--- config.mk ---
export PLATFORM = ihp-sg13g2
export DESIGN_NAME = frame_store_ctrl
export DESIGN_NICKNAME = d
export VERILOG_FILES = /design/src/rtl/frame_store_ctrl.sv
export SDC_FILE = /design/constraint.sdc
export NUM_CORES = 1
export LEC_CHECK = 0
export ABC_AREA = 1
export BUFFER_PORTS_ARGS = -buffer_cell sg13g2_buf_2
export CAP_MARGIN = 20
export CORE_UTILIZATION = 50
export CTS_CLUSTER_SIZE = 7
export DETAILED_ROUTE_END_ITERATION = 7
export PLACE_DENSITY = 0.78
export SLEW_MARGIN = 20
export SYNTH_ARGS = -nofsm -noshare
export SYNTH_HDL_FRONTEND = slang
export SYNTH_SLANG_ARGS = --single-unit
--- constraint.sdc ---
create_clock -name clk_i -period 1.8 [get_ports clk_i]
set_input_delay 0.09 -clock clk_i [delete_from_list [all_inputs] [get_ports clk_i]]
set_output_delay 0.09 -clock clk_i [all_outputs]
set_load 0.03 [all_outputs]
--- src/rtl/frame_store_ctrl.sv ---
// Still-frame BRAM owner: quantises one live frame to RGB332 on capture, then replays it.
// All outputs registered one cycle after the pixel they refer to; no backpressure (pixel-clock paced).
module frame_store_ctrl #(
  parameter int H_ACTIVE = 640,
  parameter int V_ACTIVE = 400,
  parameter int ADDR_W   = 18
) (
  input  logic              clk_i,
  input  logic              reset_i,
  input  logic              capture_i,
  input  logic              store_bram_i,
  input  logic [10:0]       hcount_i,
  input  logic [9:0]        vcount_i,
  input  logic [23:0]       pixel_rgb_i,
  output logic [1:0]        bram_state_o,
  output logic [ADDR_W-1:0] bram_addr_o,
  output logic              bram_we_o,
  output logic [7:0]        bram_din_o,
  output logic              frame_done_o
);

  typedef enum logic [1:0] {
    IDLE          = 2'b00,
    CAPTURE_FRAME = 2'b01,
    WRITING_FRAME = 2'b10,
    READING_FRAME = 2'b11
  } state_e;

  localparam logic [10:0]       H_LIM     = 11'(H_ACTIVE);
  localparam logic [9:0]        V_LIM     = 10'(V_ACTIVE);
  localparam logic [ADDR_W-1:0] LAST_ADDR = ADDR_W'(H_ACTIVE * V_ACTIVE - 1);
  localparam logic [ADDR_W-1:0] ADDR_ONE  = ADDR_W'(1);

  state_e            state_q, state_d;
  logic [ADDR_W-1:0] wr_cnt_q, wr_cnt_d;
  logic [ADDR_W-1:0] rd_cnt_q, rd_cnt_d;
  logic [ADDR_W-1:0] addr_q, addr_d;
  logic              we_q, we_d;
  logic [7:0]        din_q, din_d;
  logic              done_q, done_d;

  logic       in_disp;
  logic       sof;
  logic       last_pix;
  logic [7:0] rgb332;
  logic       unused_rgb_bits;

  assign in_disp  = (hcount_i < H_LIM) && (vcount_i < V_LIM);
  assign sof      = (hcount_i == 11'd0) && (vcount_i == 10'd0);
  assign last_pix = (wr_cnt_q == LAST_ADDR);
  assign rgb332   = {pixel_rgb_i[23:21], pixel_rgb_i[15:13], pixel_rgb_i[7:6]};
  assign unused_rgb_bits = ^{pixel_rgb_i[20:16], pixel_rgb_i[12:8], pixel_rgb_i[5:0]};

  always_ff @(posedge clk_i) begin
    if (reset_i) begin
      state_q <= IDLE;
    end else begin
      state_q <= state_d;
    end
  end

  always_comb begin
    state_d = state_q;
    case (state_q)
      IDLE:          if (capture_i) state_d = CAPTURE_FRAME;
      CAPTURE_FRAME: if (sof) state_d = WRITING_FRAME;
      WRITING_FRAME: begin
        if (in_disp && last_pix) state_d = store_bram_i ? READING_FRAME : IDLE;
      end
      READING_FRAME: begin
        if (capture_i)          state_d = CAPTURE_FRAME;
        else if (!store_bram_i) state_d = IDLE;
      end
      default:       state_d = IDLE;
    endcase
  end

  // Next values of the registered BRAM-side outputs and the write/read counters.
  always_comb begin
    we_d     = 1'b0;
    done_d   = 1'b0;
    addr_d   = addr_q;
    din_d    = din_q;
    wr_cnt_d = wr_cnt_q;
    rd_cnt_d = rd_cnt_q;
    case (state_q)
      IDLE: begin
        if (capture_i) wr_cnt_d = '0;
      end
      CAPTURE_FRAME: begin
        if (sof) begin
          we_d     = 1'b1;
          addr_d   = wr_cnt_q;
          din_d    = rgb332;
          wr_cnt_d = wr_cnt_q + ADDR_ONE;
        end
      end
      WRITING_FRAME: begin
        if (in_disp) begin
          we_d   = 1'b1;
          addr_d = wr_cnt_q;
          din_d  = rgb332;
          if (last_pix) begin
            done_d   = 1'b1;
            rd_cnt_d = '0;
          end else begin
            wr_cnt_d = wr_cnt_q + ADDR_ONE;
          end
        end
      end
      READING_FRAME: begin
        // Running raster index replaces hcount + vcount*H_ACTIVE.
        if (sof) begin
          addr_d   = '0;
          rd_cnt_d = ADDR_ONE;
        end else if (in_disp) begin
          addr_d   = rd_cnt_q;
          rd_cnt_d = rd_cnt_q + ADDR_ONE;
        end
        if (capture_i) wr_cnt_d = '0;
      end
      default: ;
    endcase
  end

  always_ff @(posedge clk_i) begin
    if (reset_i) begin
      we_q     <= 1'b0;
      done_q   <= 1'b0;
      addr_q   <= '0;
      din_q    <= '0;
      wr_cnt_q <= '0;
      rd_cnt_q <= '0;
    end else begin
      we_q     <= we_d;
      done_q   <= done_d;
      addr_q   <= addr_d;
      din_q    <= din_d;
      wr_cnt_q <= wr_cnt_d;
      rd_cnt_q <= rd_cnt_d;
    end
  end

  assign bram_state_o = state_q;
  assign bram_addr_o  = addr_q;
  assign bram_we_o    = we_q;
  assign bram_din_o   = din_q;
  assign frame_done_o = done_q;

endmodule

==> results.md, run 1 <==
- Run status: finished, violations left
- Failing checks: max-fanout violations
- Power share of the sequential group: 57.2%
- Commonest cells after routing, fill and taps aside: dfrbpq_1, tiehi, buf_2, inv_1, nand2_1
- Hold depth: 5
- Mapped Cells: 410
- Metal2 global-route usage: 22.1%
- Drt pass-1 iters: 5
- Seq/Total Area, Yosys: 52.5%
- Leak: 274 nW
- Net Sw Power: 0.777 mW
- Filler Cells Inserted: 605
- Worst path required time: 2.01 ns
- Post-route cell area: 0.00786 sq mm
- Fin nets: 622
- Synth area leader: dfrbpq_1
- Clock tree sinks: 66
- GR Metal3 Demand/Resource: 10.7%
- Yosys warnings: 1
- Fin. max-slew vios: 0
- # Post-CTS Setup Buffers: 0
- Clock power frac: 30.3%
- Row count: 28
- Total negative slack: 0 ns
- Worst-Margin Slew: 0.241 ns
- Antenna Nets Post-Route: 0
- Routed WL: 12000 microns
- Worst r2r path cells: 12
- Flip-flop and latch area: 0.00323 sq mm
- Max Cap Viol: 0
- First-pass GRT wire length: 19300 microns
- Comb power frac: 12.5%
- Initial antenna violation count: 0
- H-tree depth: 4
- Die X: 146 microns
- Longest Clk Path Bufs: 2
- DRT iter0 DRCs: 185
- Via count: 3118
- RSZ-0062 raised after global routing: false
- Multi-input gate area: 0.00254 sq mm
- Share of the synthesized area in the top cell type: 52.5%
- Critical path class: register to register
- Final period utilization: 88.0%
- Core Area: 0.0117 sq mm
- Synth area leaders: dfrbpq_1, a21oi_1, nand2_1
- Starting Density: 52.7%
- DRC Markers: 0
- Minimum clock period: 1.58 ns
- # Taps: 0
- Worst Skew: 0.00483 ns
- HP Class: primary input to register
- Final Hold Fails: 0
- DP Wirelength: 9230 microns
- ANT cells: 0
- Final Setup Violations: 0
- Wire length per cell: 20.5 microns
- GRT Max-Usage Layer: Metal2
- CTS Buf Count: 17
- CTS tree: done
- Netlist cell types: 29
- Max rail drop VDD: 6.22 mV
- Max-fanout violation count: 1
- DP Area: 0.00722 sq mm
- WP data arrival: 1.79 ns
- Total GRT Usage: 7.88%
- Total grt overflow: 0
- Int Pwr: 2.90 mW
- GR Util Metal4: 0.216%
- Worst skew pair latency: 0.33 ns
- Syn Std Cell Area: 0.00615 sq mm
- Vias in the first global route: 3196
- Startpoint types: register
- Power Dens Cells: 469 mW/mm^2
- Switching part of the total: 21.1%
- Port bufs: 62
- Max-slew headroom: 90.4%
- Crit end category: register
- CP max FO: 8
- Syn Area/Cell: 15.0 sq um
- CTS root buffer: buf_4
- Area Growth Syn to Fin: 27.7%
- Die Height: 146 microns
- Seq cells post-synth: 66
- Die ar.: 0.0213 sq mm
- F_max: 631 MHz
- Worst-path clk slew: 0.03 ns
- Share of cells above drive strength 1: 18.3%
- Largest net degree at the start of global routing: 17
- GPL Wtd Cong: 0.472
- Vias per inst: 5.33
- Number of top-level pins: 79
-- stage by stage --
step                hold slack, ns  utilization [%]  setup WS (ns)  power [mW]  instances
floorplan                    0.143                -          0.461        2.43        475
global placement             0.253             61.8          0.258        2.55        544
detailed placement           0.257             61.8          0.218        2.56        544
CTS                         0.0635             67.2          0.206        3.70        585
global route                0.0697             67.2         0.0132        3.83        585
finish                      0.0761             67.2          0.216        3.68        585
-- sequential cells by signal (all words and copies together), names as in the netlist --
name / count
bram_state_o: 2
bram_din_o: 8
bram_addr_o: 18
bram_we_o: 1
wr_cnt_q: 18
rd_cnt_q: 18
frame_done_o: 1
-- critical path: stages, from the launching register on --
cell,delay (ns)
dfrbpq_1,0.23
inv_1,0.09
nor2_2,0.14
nor2_1,0.14
inv_1,0.08
nor2_1,0.04
inv_1,0.04
nand2_1,0.08
nor2b_2,0.15
inv_2,0.12
buf_1,0.16
o21ai_1,0.12
nor2_1,0.06
-- logic make-up (layout without fill, tap and decap cells) --
logic type | Yosys count | in the layout | synth area share [%]
AND/OR/NAND/NOR | 178 | 178 | 25.0
other | 1 | 66 | 0.118
XOR/XNOR | 1 | 1 | 0.236
flip-flops | 66 | 66 | 52.5
AO/OA/AOI/OAI | 104 | 104 | 15.9
buffers and inverters | 60 | 170 | 6.19
-- cells in the mapped netlist, drive strengths merged --
cell type / n
a22oi: 17
and2: 1
a21oi: 50
nand3: 7
nand2b: 8
o21ai: 36
a221oi: 1
or2: 2
dfrbpq: 66
tiehi: 1
nor4: 4
xor2: 1
nand3b: 2
nand2: 60
and3: 3
nand4: 3
inv: 46
buf: 14
nor3: 28
nor2b: 10
nor2: 50
-- area by class of cell --
type	count	area share (%)
clock buffer	17	4.99
timing repair buffer	93	11.2
tie	66	6.10
inverter	46	3.28
multi-input combinational	283	32.3
sequential	66	41.2
clock inverter	14	0.970
-- power groups by stage --
stage               Combinational (mW)  Sequential (mW)  Clock (mW)
finish                           0.460             2.10        1.12
global route                     0.513             2.11        1.21
CTS                              0.453             2.10        1.14
detailed placement               0.437             2.12           0
global placement                 0.429             2.12           0
floorplan                        0.272             2.16           0
-- layer usage --
metal / up-vias / wire length, microns
Metal1: 1697 / -
Metal2: 1340 / 7160
Metal3: 71 / 4280
Metal4: 10 / 446
Metal5: - / 84
-- worst paths after layout --
check | startpoint | endpoint | slack, ns
max reg2reg | bram_state_o[1] | wr_cnt_q[10] | 0.22
min reg2reg | wr_cnt_q[4] | wr_cnt_q[4] | 0.32
min | capture_i | bram_state_o[0] | 0.08
max | bram_state_o[1] | wr_cnt_q[10] | 0.22
-- what timing repair did --
| item | 4_1_cts | 5_1_grt |
|---|---|---|
| resized for setup | 0 | 2 |
| hold buffers | 10 | 0 |
| endpoints found under the hold margin | 13 | 0 |
| setup endpoints to repair | 0 | 6 |
Power figures use the tool's default switching activity.
==> inputs of run 2 (changes only) <==
--- a/config.mk
+++ b/config.mk
@@ -5,13 +5,13 @@
 export SDC_FILE = /design/constraint.sdc
 export NUM_CORES = 1
 export LEC_CHECK = 0
-export ABC_AREA = 1
 export BUFFER_PORTS_ARGS = -buffer_cell sg13g2_buf_2
 export CAP_MARGIN = 20
-export CORE_UTILIZATION = 50
+export CORE_UTILIZATION = 56
+export CTS_BUF_LIST = sg13g2_buf_4
 export CTS_CLUSTER_SIZE = 7
 export DETAILED_ROUTE_END_ITERATION = 7
-export PLACE_DENSITY = 0.78
+export PLACE_DENSITY = 0.85
 export SLEW_MARGIN = 20
 export SYNTH_ARGS = -nofsm -noshare
 export SYNTH_HDL_FRONTEND = slang
==> run 2 against run 1 <==
  * The run still ends with max-fanout violations unresolved
  * Via count grew 14%
  * Synthesized area grew 7.2%
  * Global-route usage grew 1.5 points
  * Sequential share of layout area shrank 1.9 points
  * Wire length grew 14%
  * Critical path type unchanged
==> results.md, run 2 <==
- Synth area leaders: dfrbpq_1, a21oi_1, a221oi_1 (was dfrbpq_1, a21oi_1, nand2_1)
- Post-CTS Resized: 0 (unchanged)
- Worst-path clk slew: 0.04 ns (was 0.03 ns)
- RSZ-0062 raised after global routing: false (unchanged)
- Final Setup Violations: 0 (unchanged)
- Wl on Metal2: 7030 microns (was 7160 microns)
- Area Growth Syn to Fin: 24.9% (was 27.7%)
- Post-synthesis compound-gate area fraction: 14.2% (was 15.9%)
- Net Sw Power: 0.453 mW (was 0.777 mW)
- Worst r2r path cells: 8 (was 12)
- Most instantiated cells after synthesis: dfrbpq_1, a21oi_1, nand2_1, o21ai_1, nor2_1 (was dfrbpq_1, nand2_1, a21oi_1, nor2_1, inv_1)
- Multi-input gate area: 0.00309 sq mm (was 0.00254 sq mm)
- Mapped Cells: 407 (was 410)
- Vias per inst: 5.96 (was 5.33)
- Row count: 28 (unchanged)
- DP Area: 0.00772 sq mm (was 0.00722 sq mm)
- GPL Wtd Cong: 0.609 (was 0.472)
- Count leader, synth: dfrbpq_1 (unchanged)
- Total GRT Usage: 9.41% (was 7.88%)
- CTS root buffer: buf_4 (unchanged)
- Starting Density: 57.7% (was 52.7%)
- Commonest cells after routing, fill and taps aside: dfrbpq_1, tiehi, buf_2, buf_1, a21oi_1 (was dfrbpq_1, tiehi, buf_2, inv_1, nand2_1)
- Wire length per cell: 23.0 microns (was 20.5 microns)
- Simple-Gate Fraction of Synth Area: 29.9% (was 25.0%)
- Antenna Nets Post-Route: 0 (unchanged)
- Share of cells above drive strength 1: 14.7% (was 18.3%)
- First-pass GRT wire length: 21800 microns (was 19300 microns)
- Crit end category: register (unchanged)
- Flip-flop and latch area: 0.00323 sq mm (unchanged)
- Vias in the first global route: 3534 (was 3196)
- Total negative slack: 0 ns (unchanged)
- Share of the synthesized area in the top cell type: 49.0% (was 52.5%)
- Drt pass-1 iters: 5 (unchanged)
- ANT cells: 0 (unchanged)
- Final Hold Fails: 0 (unchanged)
- Metal4 wire len: 645 microns (was 446 microns)
- Critical path class: register to register (unchanged)
- CP max FO: 8 (unchanged)
- Post-route cell area: 0.00824 sq mm (was 0.00786 sq mm)
- Via count: 3560 (was 3118)
- Initial antenna violation count: 0 (unchanged)
- R2r startpoint: wr_cnt_q[3] (was bram_state_o[1])
- Synth area leader: dfrbpq_1 (unchanged)
- Largest net degree at the start of global routing: 17 (unchanged)
- Total grt overflow: 0 (unchanged)
- Final period utilization: 93.2% (was 88.0%)
- F_max: 596 MHz (was 631 MHz)
- Worst Skew: 0.00667 ns (was 0.00483 ns)
- Yosys warnings: 1 (unchanged)
- Largest family of logic cells by synthesized area: simple AND/OR/NAND/NOR gates (unchanged)
- Syn Std Cell Area: 0.00660 sq mm (was 0.00615 sq mm)
- Xor/xnor share of the synthesized area: 1.98% (was 0.236%)
- Syn Area/Cell: 16.2 sq um (was 15.0 sq um)
- Mux contribution to synthesized area: 0.825% (was 0%)
- Port bufs: 62 (unchanged)
- Run status: finished, violations left (unchanged)
- CTS Buf Count: 17 (unchanged)
- # Taps: 0 (unchanged)
- Routed WL: 13700 microns (was 12000 microns)
- HP Class: primary input to register (unchanged)
- Minimum clock period: 1.68 ns (was 1.58 ns)
- Power Dens Cells: 345 mW/mm^2 (was 469 mW/mm^2)
- Worst Hold Path EP: bram_state_o[0] (unchanged)
- Die X: 144 microns (was 146 microns)
- Hold Crit Start: store_bram_i (was capture_i)
- DRT iter0 DRCs: 260 (was 185)
- Worst skew pair latency: 0.28 ns (was 0.33 ns)
- Worst path required time: 1.96 ns (was 2.01 ns)
- Filler Cells Inserted: 526 (was 605)
- Max-fanout violation count: 1 (unchanged)
- Fin. max-slew vios: 0 (unchanged)
- Die Height: 144 microns (was 146 microns)
- Switching part of the total: 15.9% (was 21.1%)
- Longest Clk Path Bufs: 2 (unchanged)
- Seq/Total Area, Yosys: 49.0% (was 52.5%)
- Comb power frac: 4.1% (was 12.5%)
- Number of top-level pins: 79 (unchanged)
- Top FF cell, synth: dfrbpq_1 (unchanged)
- Die ar.: 0.0206 sq mm (was 0.0213 sq mm)
- Max Cap Viol: 0 (unchanged)
- Int Pwr: 2.39 mW (was 2.90 mW)
- Clock tree sinks: 66 (unchanged)
- Clock power frac: 26.2% (was 30.3%)
- DP Wirelength: 10200 microns (was 9230 microns)
- Netlist cell types: 34 (was 29)
- Max rail drop VDD: 3.36 mV (was 6.22 mV)
- Fin nets: 634 (was 622)
- CTS tree: done (unchanged)
- Reg2reg end: wr_cnt_q[15] (was wr_cnt_q[10])
- Power share of the sequential group: 69.7% (was 57.2%)
- DRC Markers: 0 (unchanged)
- H-tree depth: 4 (unchanged)
- Failing checks: max-fanout violations (unchanged)
- Startpoint types: register (unchanged)
- Reg2reg setup slack: 0.12 ns (was 0.22 ns)
- Seq cells post-synth: 66 (unchanged)
- Core Area: 0.0114 sq mm (was 0.0117 sq mm)
- Hold depth: 3 (was 5)
- Max-slew headroom: 90.2% (was 90.4%)
- Leak: 242 nW (was 274 nW)
- Worst-Margin Slew: 0.245 ns (was 0.241 ns)
- WP data arrival: 1.84 ns (was 1.79 ns)
- Metal3 WL: 6040 microns (was 4280 microns)
run 2: cell count changes in the layout (fill, tap and decap cells not counted), moves of 16 or more:
cell	change
a221oi_1	+17
and2_1	+22
buf_1	+26
buf_4	+17
buf_8	-16
inv_1	-33
nand2_1	-24
nor2_1	-19
run 2: area by class of cell:
type	instances	share of cell area (%)
clock inverter	14	0.924
clock buffer	17	2.99
tie	66	5.81
multi-input combinational	306	37.5
timing repair buffer	119	13.0
sequential	66	39.2
inverter	9	0.594
run 2: power groups by stage:
stage	registers (mW)	logic (mW)	clock network, mW
floorplan	2.01	0.0599	0
global placement	2.01	0.0979	0
detailed placement	2.01	0.101	0
CTS	1.98	0.110	0.754
global route	1.98	0.130	0.826
finish	1.98	0.117	0.745
run 2: logic make-up after synthesis:
logic type	after synthesis
DFF	66
AOI/OAI and AO/OA	90
and+or+nand+nor	204
xor gates and xnor gates	9
other	1
muxes	3
buffers and inverters	34
run 2: worst max-delay path by stage:
stage / from / end / slack, ns
floorplan: wr_cnt_q[0] / rd_cnt_q[7] / 0.41
global placement: wr_cnt_q[3] / rd_cnt_q[17] / 0.22
detailed placement: wr_cnt_q[3] / rd_cnt_q[1] / 0.15
CTS: bram_state_o[1] / bram_din_o[6] / 0.11
global route: wr_cnt_q[3] / rd_cnt_q[2] / 0.005
finish: wr_cnt_q[3] / wr_cnt_q[15] / 0.12
run 2: per-stage QoR:
| stage | cells | worst slack (ns) | power, mW | hold slack, ns | utilization (%) |
|---|---|---|---|---|---|
| detailed placement | 550 | 0.148 | 2.11 | 0.249 | 67.5 |
| global placement | 550 | 0.220 | 2.11 | 0.252 | 67.5 |
| CTS | 589 | 0.113 | 2.85 | 0.00824 | 71.5 |
| global route | 597 | 0.00522 | 2.94 | 0.0161 | 72.1 |
| floorplan | 472 | 0.413 | 2.07 | 0.205 | - |
| finish | 597 | 0.122 | 2.85 | 0.0351 | 72.1 |
run 2: routing by layer:
layer,global-route usage [%],share of wire (%),vias up
Metal1,-,-,1818
Metal2,24.6,51,1605
Metal3,14.3,44,137
Metal4,0,4.7,0
Metal5,0,0,-
run 2: timing repair:
action	in CTS	in global routing
hold endpoints to repair	7	1
hold buffers	8	1
setup buffers	0	7
setup endpoints to repair	0	17
run 2: critical path, cell delays in order, from the launching register on:
cell,delay (ns)
dfrbpq_1,0.23
nand4_1,0.26
nor3_2,0.25
nand3_1,0.22
nand3_1,0.12
buf_1,0.18
buf_1,0.14
o21ai_1,0.08
a21oi_1,0.07
==> inputs of run 3 (changes only) <==
--- a/config.mk
+++ b/config.mk
@@ -12,6 +12,7 @@
 export CTS_CLUSTER_SIZE = 7
 export DETAILED_ROUTE_END_ITERATION = 7
 export PLACE_DENSITY = 0.85
+export SETUP_SLACK_MARGIN = 0.3
 export SLEW_MARGIN = 20
 export SYNTH_ARGS = -nofsm -noshare
 export SYNTH_HDL_FRONTEND = slang
==> run 3 against run 2 <==
  * The flow still finishes with violations (max-fanout violations)
  * Die area stayed put
  * Maximum frequency increased by 16%
  * Utilization grew 1.7 points
  * First-iteration DRC count down 12%
  * Wire length grew 2.5%
  * Non-clock buffer count up 20
  * Sequential share of layout area decreased by 0.66 points
  * Combinational power grew 4%
  * Design area grew 2.3%
  * Hold slack lost 0.0045 ns
  * Largest cell class unchanged
  * Largest power group unchanged
==> results.md, run 3 (synthesized netlist as in run 2, its figures left out) <==
- Run status: finished, violations left (unchanged)
- Failing checks: max-fanout violations (unchanged)
- Vias per inst: 5.92 (was 5.96)
- DRT iter0 DRCs: 228 (was 260)
- Post-route cell area: 0.00843 sq mm (was 0.00824 sq mm)
- Clock tree sinks: 66 (unchanged)
- CTS Buf Count: 17 (unchanged)
- CP max FO: 8 (unchanged)
- Drt pass-1 iters: 5 (unchanged)
- Fin. max-slew vios: 0 (unchanged)
- Port bufs: 62 (unchanged)
- CTS root buffer: buf_4 (unchanged)
- R2r startpoint: wr_cnt_q[10] (was wr_cnt_q[3])
- Wire length per cell: 22.8 microns (was 23.0 microns)
- DP Wirelength: 10200 microns (unchanged)
- Worst Hold Path EP: bram_state_o[0] (unchanged)
- DP Area: 0.00772 sq mm (unchanged)
- RSZ-0062 raised after global routing: true (was false)
- Int Pwr: 2.40 mW (was 2.39 mW)
- Worst-path clk slew: 0.04 ns (about the same)
- Minimum clock period: 1.44 ns (was 1.68 ns)
- ANT cells: 0 (unchanged)
- Number of top-level pins: 79 (unchanged)
- Largest net degree at the start of global routing: 17 (unchanged)
- Total negative slack: 0 ns (unchanged)
- Core Area: 0.0114 sq mm (unchanged)
- Longest Clk Path Bufs: 2 (unchanged)
- Row count: 28 (unchanged)
- Die Height: 144 microns (unchanged)
- Routed WL: 14100 microns (was 13700 microns)
- Clock power frac: 26.1% (was 26.2%)
- Share of cells above drive strength 1: 17.3% (was 14.7%)
- Max Cap Viol: 0 (unchanged)
- HP Class: primary input to register (unchanged)
- Max rail drop VDD: 3.70 mV (was 3.36 mV)
- Setup WS post-layout: 0.355 ns (was 0.122 ns)
- Commonest non-fill, non-tap cell in the layout: buf_2
- Worst-Margin Slew: 0.224 ns (was 0.245 ns)
- GPL Wtd Cong: 0.609 (unchanged)
- Crit end category: register (unchanged)
- Comb power frac: 4.3% (was 4.1%)
- Hold depth: 3 (unchanged)
- Total GRT Usage: 9.43% (was 9.41%)
- Worst skew pair latency: 0.28 ns (about the same)
- Total grt overflow: 0 (unchanged)
- Power share of the sequential group: 69.6% (was 69.7%)
- Worst Skew: 0.00842 ns (was 0.00667 ns)
- Switching part of the total: 15.9% (about the same)
- Commonest cells after routing, fill and taps aside: buf_2, tiehi, buf_1, dfrbpq_1, a21oi_1 (was dfrbpq_1, tiehi, buf_2, buf_1, a21oi_1)
- Die X: 144 microns (unchanged)
- Hold Crit Start: store_bram_i (unchanged)
- Antenna Nets Post-Route: 0 (unchanged)
- Area Growth Syn to Fin: 27.8% (was 24.9%)
- Worst r2r path cells: 7 (was 8)
- H-tree depth: 4 (unchanged)
- Post-Place Setup Slack: 0.148 ns (unchanged)
- Leak: 233 nW (was 242 nW)
- Reg2reg end: rd_cnt_q[13] (was wr_cnt_q[15])
- First-pass GRT wire length: 21900 microns (was 21800 microns)
- Starting Density: 57.7% (unchanged)
- Die ar.: 0.0206 sq mm (unchanged)
- Final Hold Fails: 0 (unchanged)
- F_max: 692 MHz (was 596 MHz)
- WP data arrival: 1.60 ns (was 1.84 ns)
- CTS tree: done (unchanged)
- Final period utilization: 80.3% (was 93.2%)
- Max-slew headroom: 91.1% (was 90.2%)
- DRC Markers: 0 (unchanged)
- # Taps: 0 (unchanged)
- Net Sw Power: 0.453 mW (about the same)
- Via count: 3651 (was 3560)
- Reg2reg setup slack: 0.36 ns (was 0.12 ns)
- Fin nets: 654 (was 634)
- Worst path required time: 1.95 ns (was 1.96 ns)
- Final Setup Violations: 0 (unchanged)
- Vias in the first global route: 3566 (was 3534)
- Max-fanout violation count: 1 (unchanged)
- Critical path class: register to register (unchanged)
- Startpoint types: register (unchanged)
- Power Dens Cells: 338 mW/mm^2 (was 345 mW/mm^2)
- Initial antenna violation count: 0 (unchanged)
## run 3: how the worst max path moves through the flow
| stage | slack (ns) | start | to | depth (start not counted) |
|---|---|---|---|---|
| 2_1_floorplan | 0.41 | wr_cnt_q[0] | rd_cnt_q[7] | 7 |
| 3_3_place_gp | 0.22 | wr_cnt_q[3] | rd_cnt_q[17] | 7 |
| 3_5_place_dp | 0.15 | wr_cnt_q[3] | rd_cnt_q[1] | 7 |
| 4_1_cts | 0.30 | wr_cnt_q[3] | wr_cnt_q[14] | 8 |
| 5_1_grt | 0.27 | wr_cnt_q[4] | wr_cnt_q[13] | 8 |
| 6_report | 0.36 | wr_cnt_q[10] | rd_cnt_q[13] | 7 |
## run 3: worst max-delay path: stages, from the launching register on
cell and delay (ns):
dfrbpq_2 0.21, and4_1 0.20, and4_2 0.23, a21o_2 0.16
nand3_1 0.14, buf_2 0.15, or3_1 0.15, a21oi_1 0.08
## run 3: metal layers
layer | wire length (microns) | global-route usage (%) | vias up
Metal1 | - | - | 1858
Metal2 | 7170 | 24.6 | 1629
Metal3 | 6130 | 14.3 | 159
Metal4 | 739 | 0.0908 | 5
Metal5 | 20 | 0 | -
## run 3: through the flow
| stage | std cells | util (%) | hold slack, ns | power (mW) |
|---|---|---|---|---|
| after floorplan | 472 | - | 0.205 | 2.07 |
| after global placement | 550 | 67.5 | 0.252 | 2.11 |
| after detailed placement | 550 | 67.5 | 0.249 | 2.11 |
| after CTS | 592 | 71.7 | 0.00824 | 2.85 |
| after global routing | 617 | 73.8 | 0.00403 | 2.94 |
| final | 617 | 73.8 | 0.0306 | 2.85 |
## run 3: repair_timing
item / in CTS / in global routing
setup buffers: 3 / 24
resized for setup: 3 / 17
hold endpoints to repair: 7 / 1
hold buffers: 8 / 1
setup endpoints to repair: 30 / 40
pin swaps: 2 / 12
## run 3: final cells by class
class	instances	area (sq um)
clock buffers	17	247
flip-flops and latches	66	3250
clock inverters	14	76.2
inverters	9	49.0
repair buffers	139	1210
fillers	515	3000
tie cells	66	479
multi-input cells	306	3120
## run 3: power groups by stage
stage	Clock, mW	Combinational, mW	Sequential (mW)
2_1_floorplan	0	0.0599	2.01
3_3_place_gp	0	0.0979	2.01
3_5_place_dp	0	0.101	2.01
4_1_cts	0.754	0.112	1.98
5_1_grt	0.824	0.134	1.98
6_report	0.744	0.122	1.98
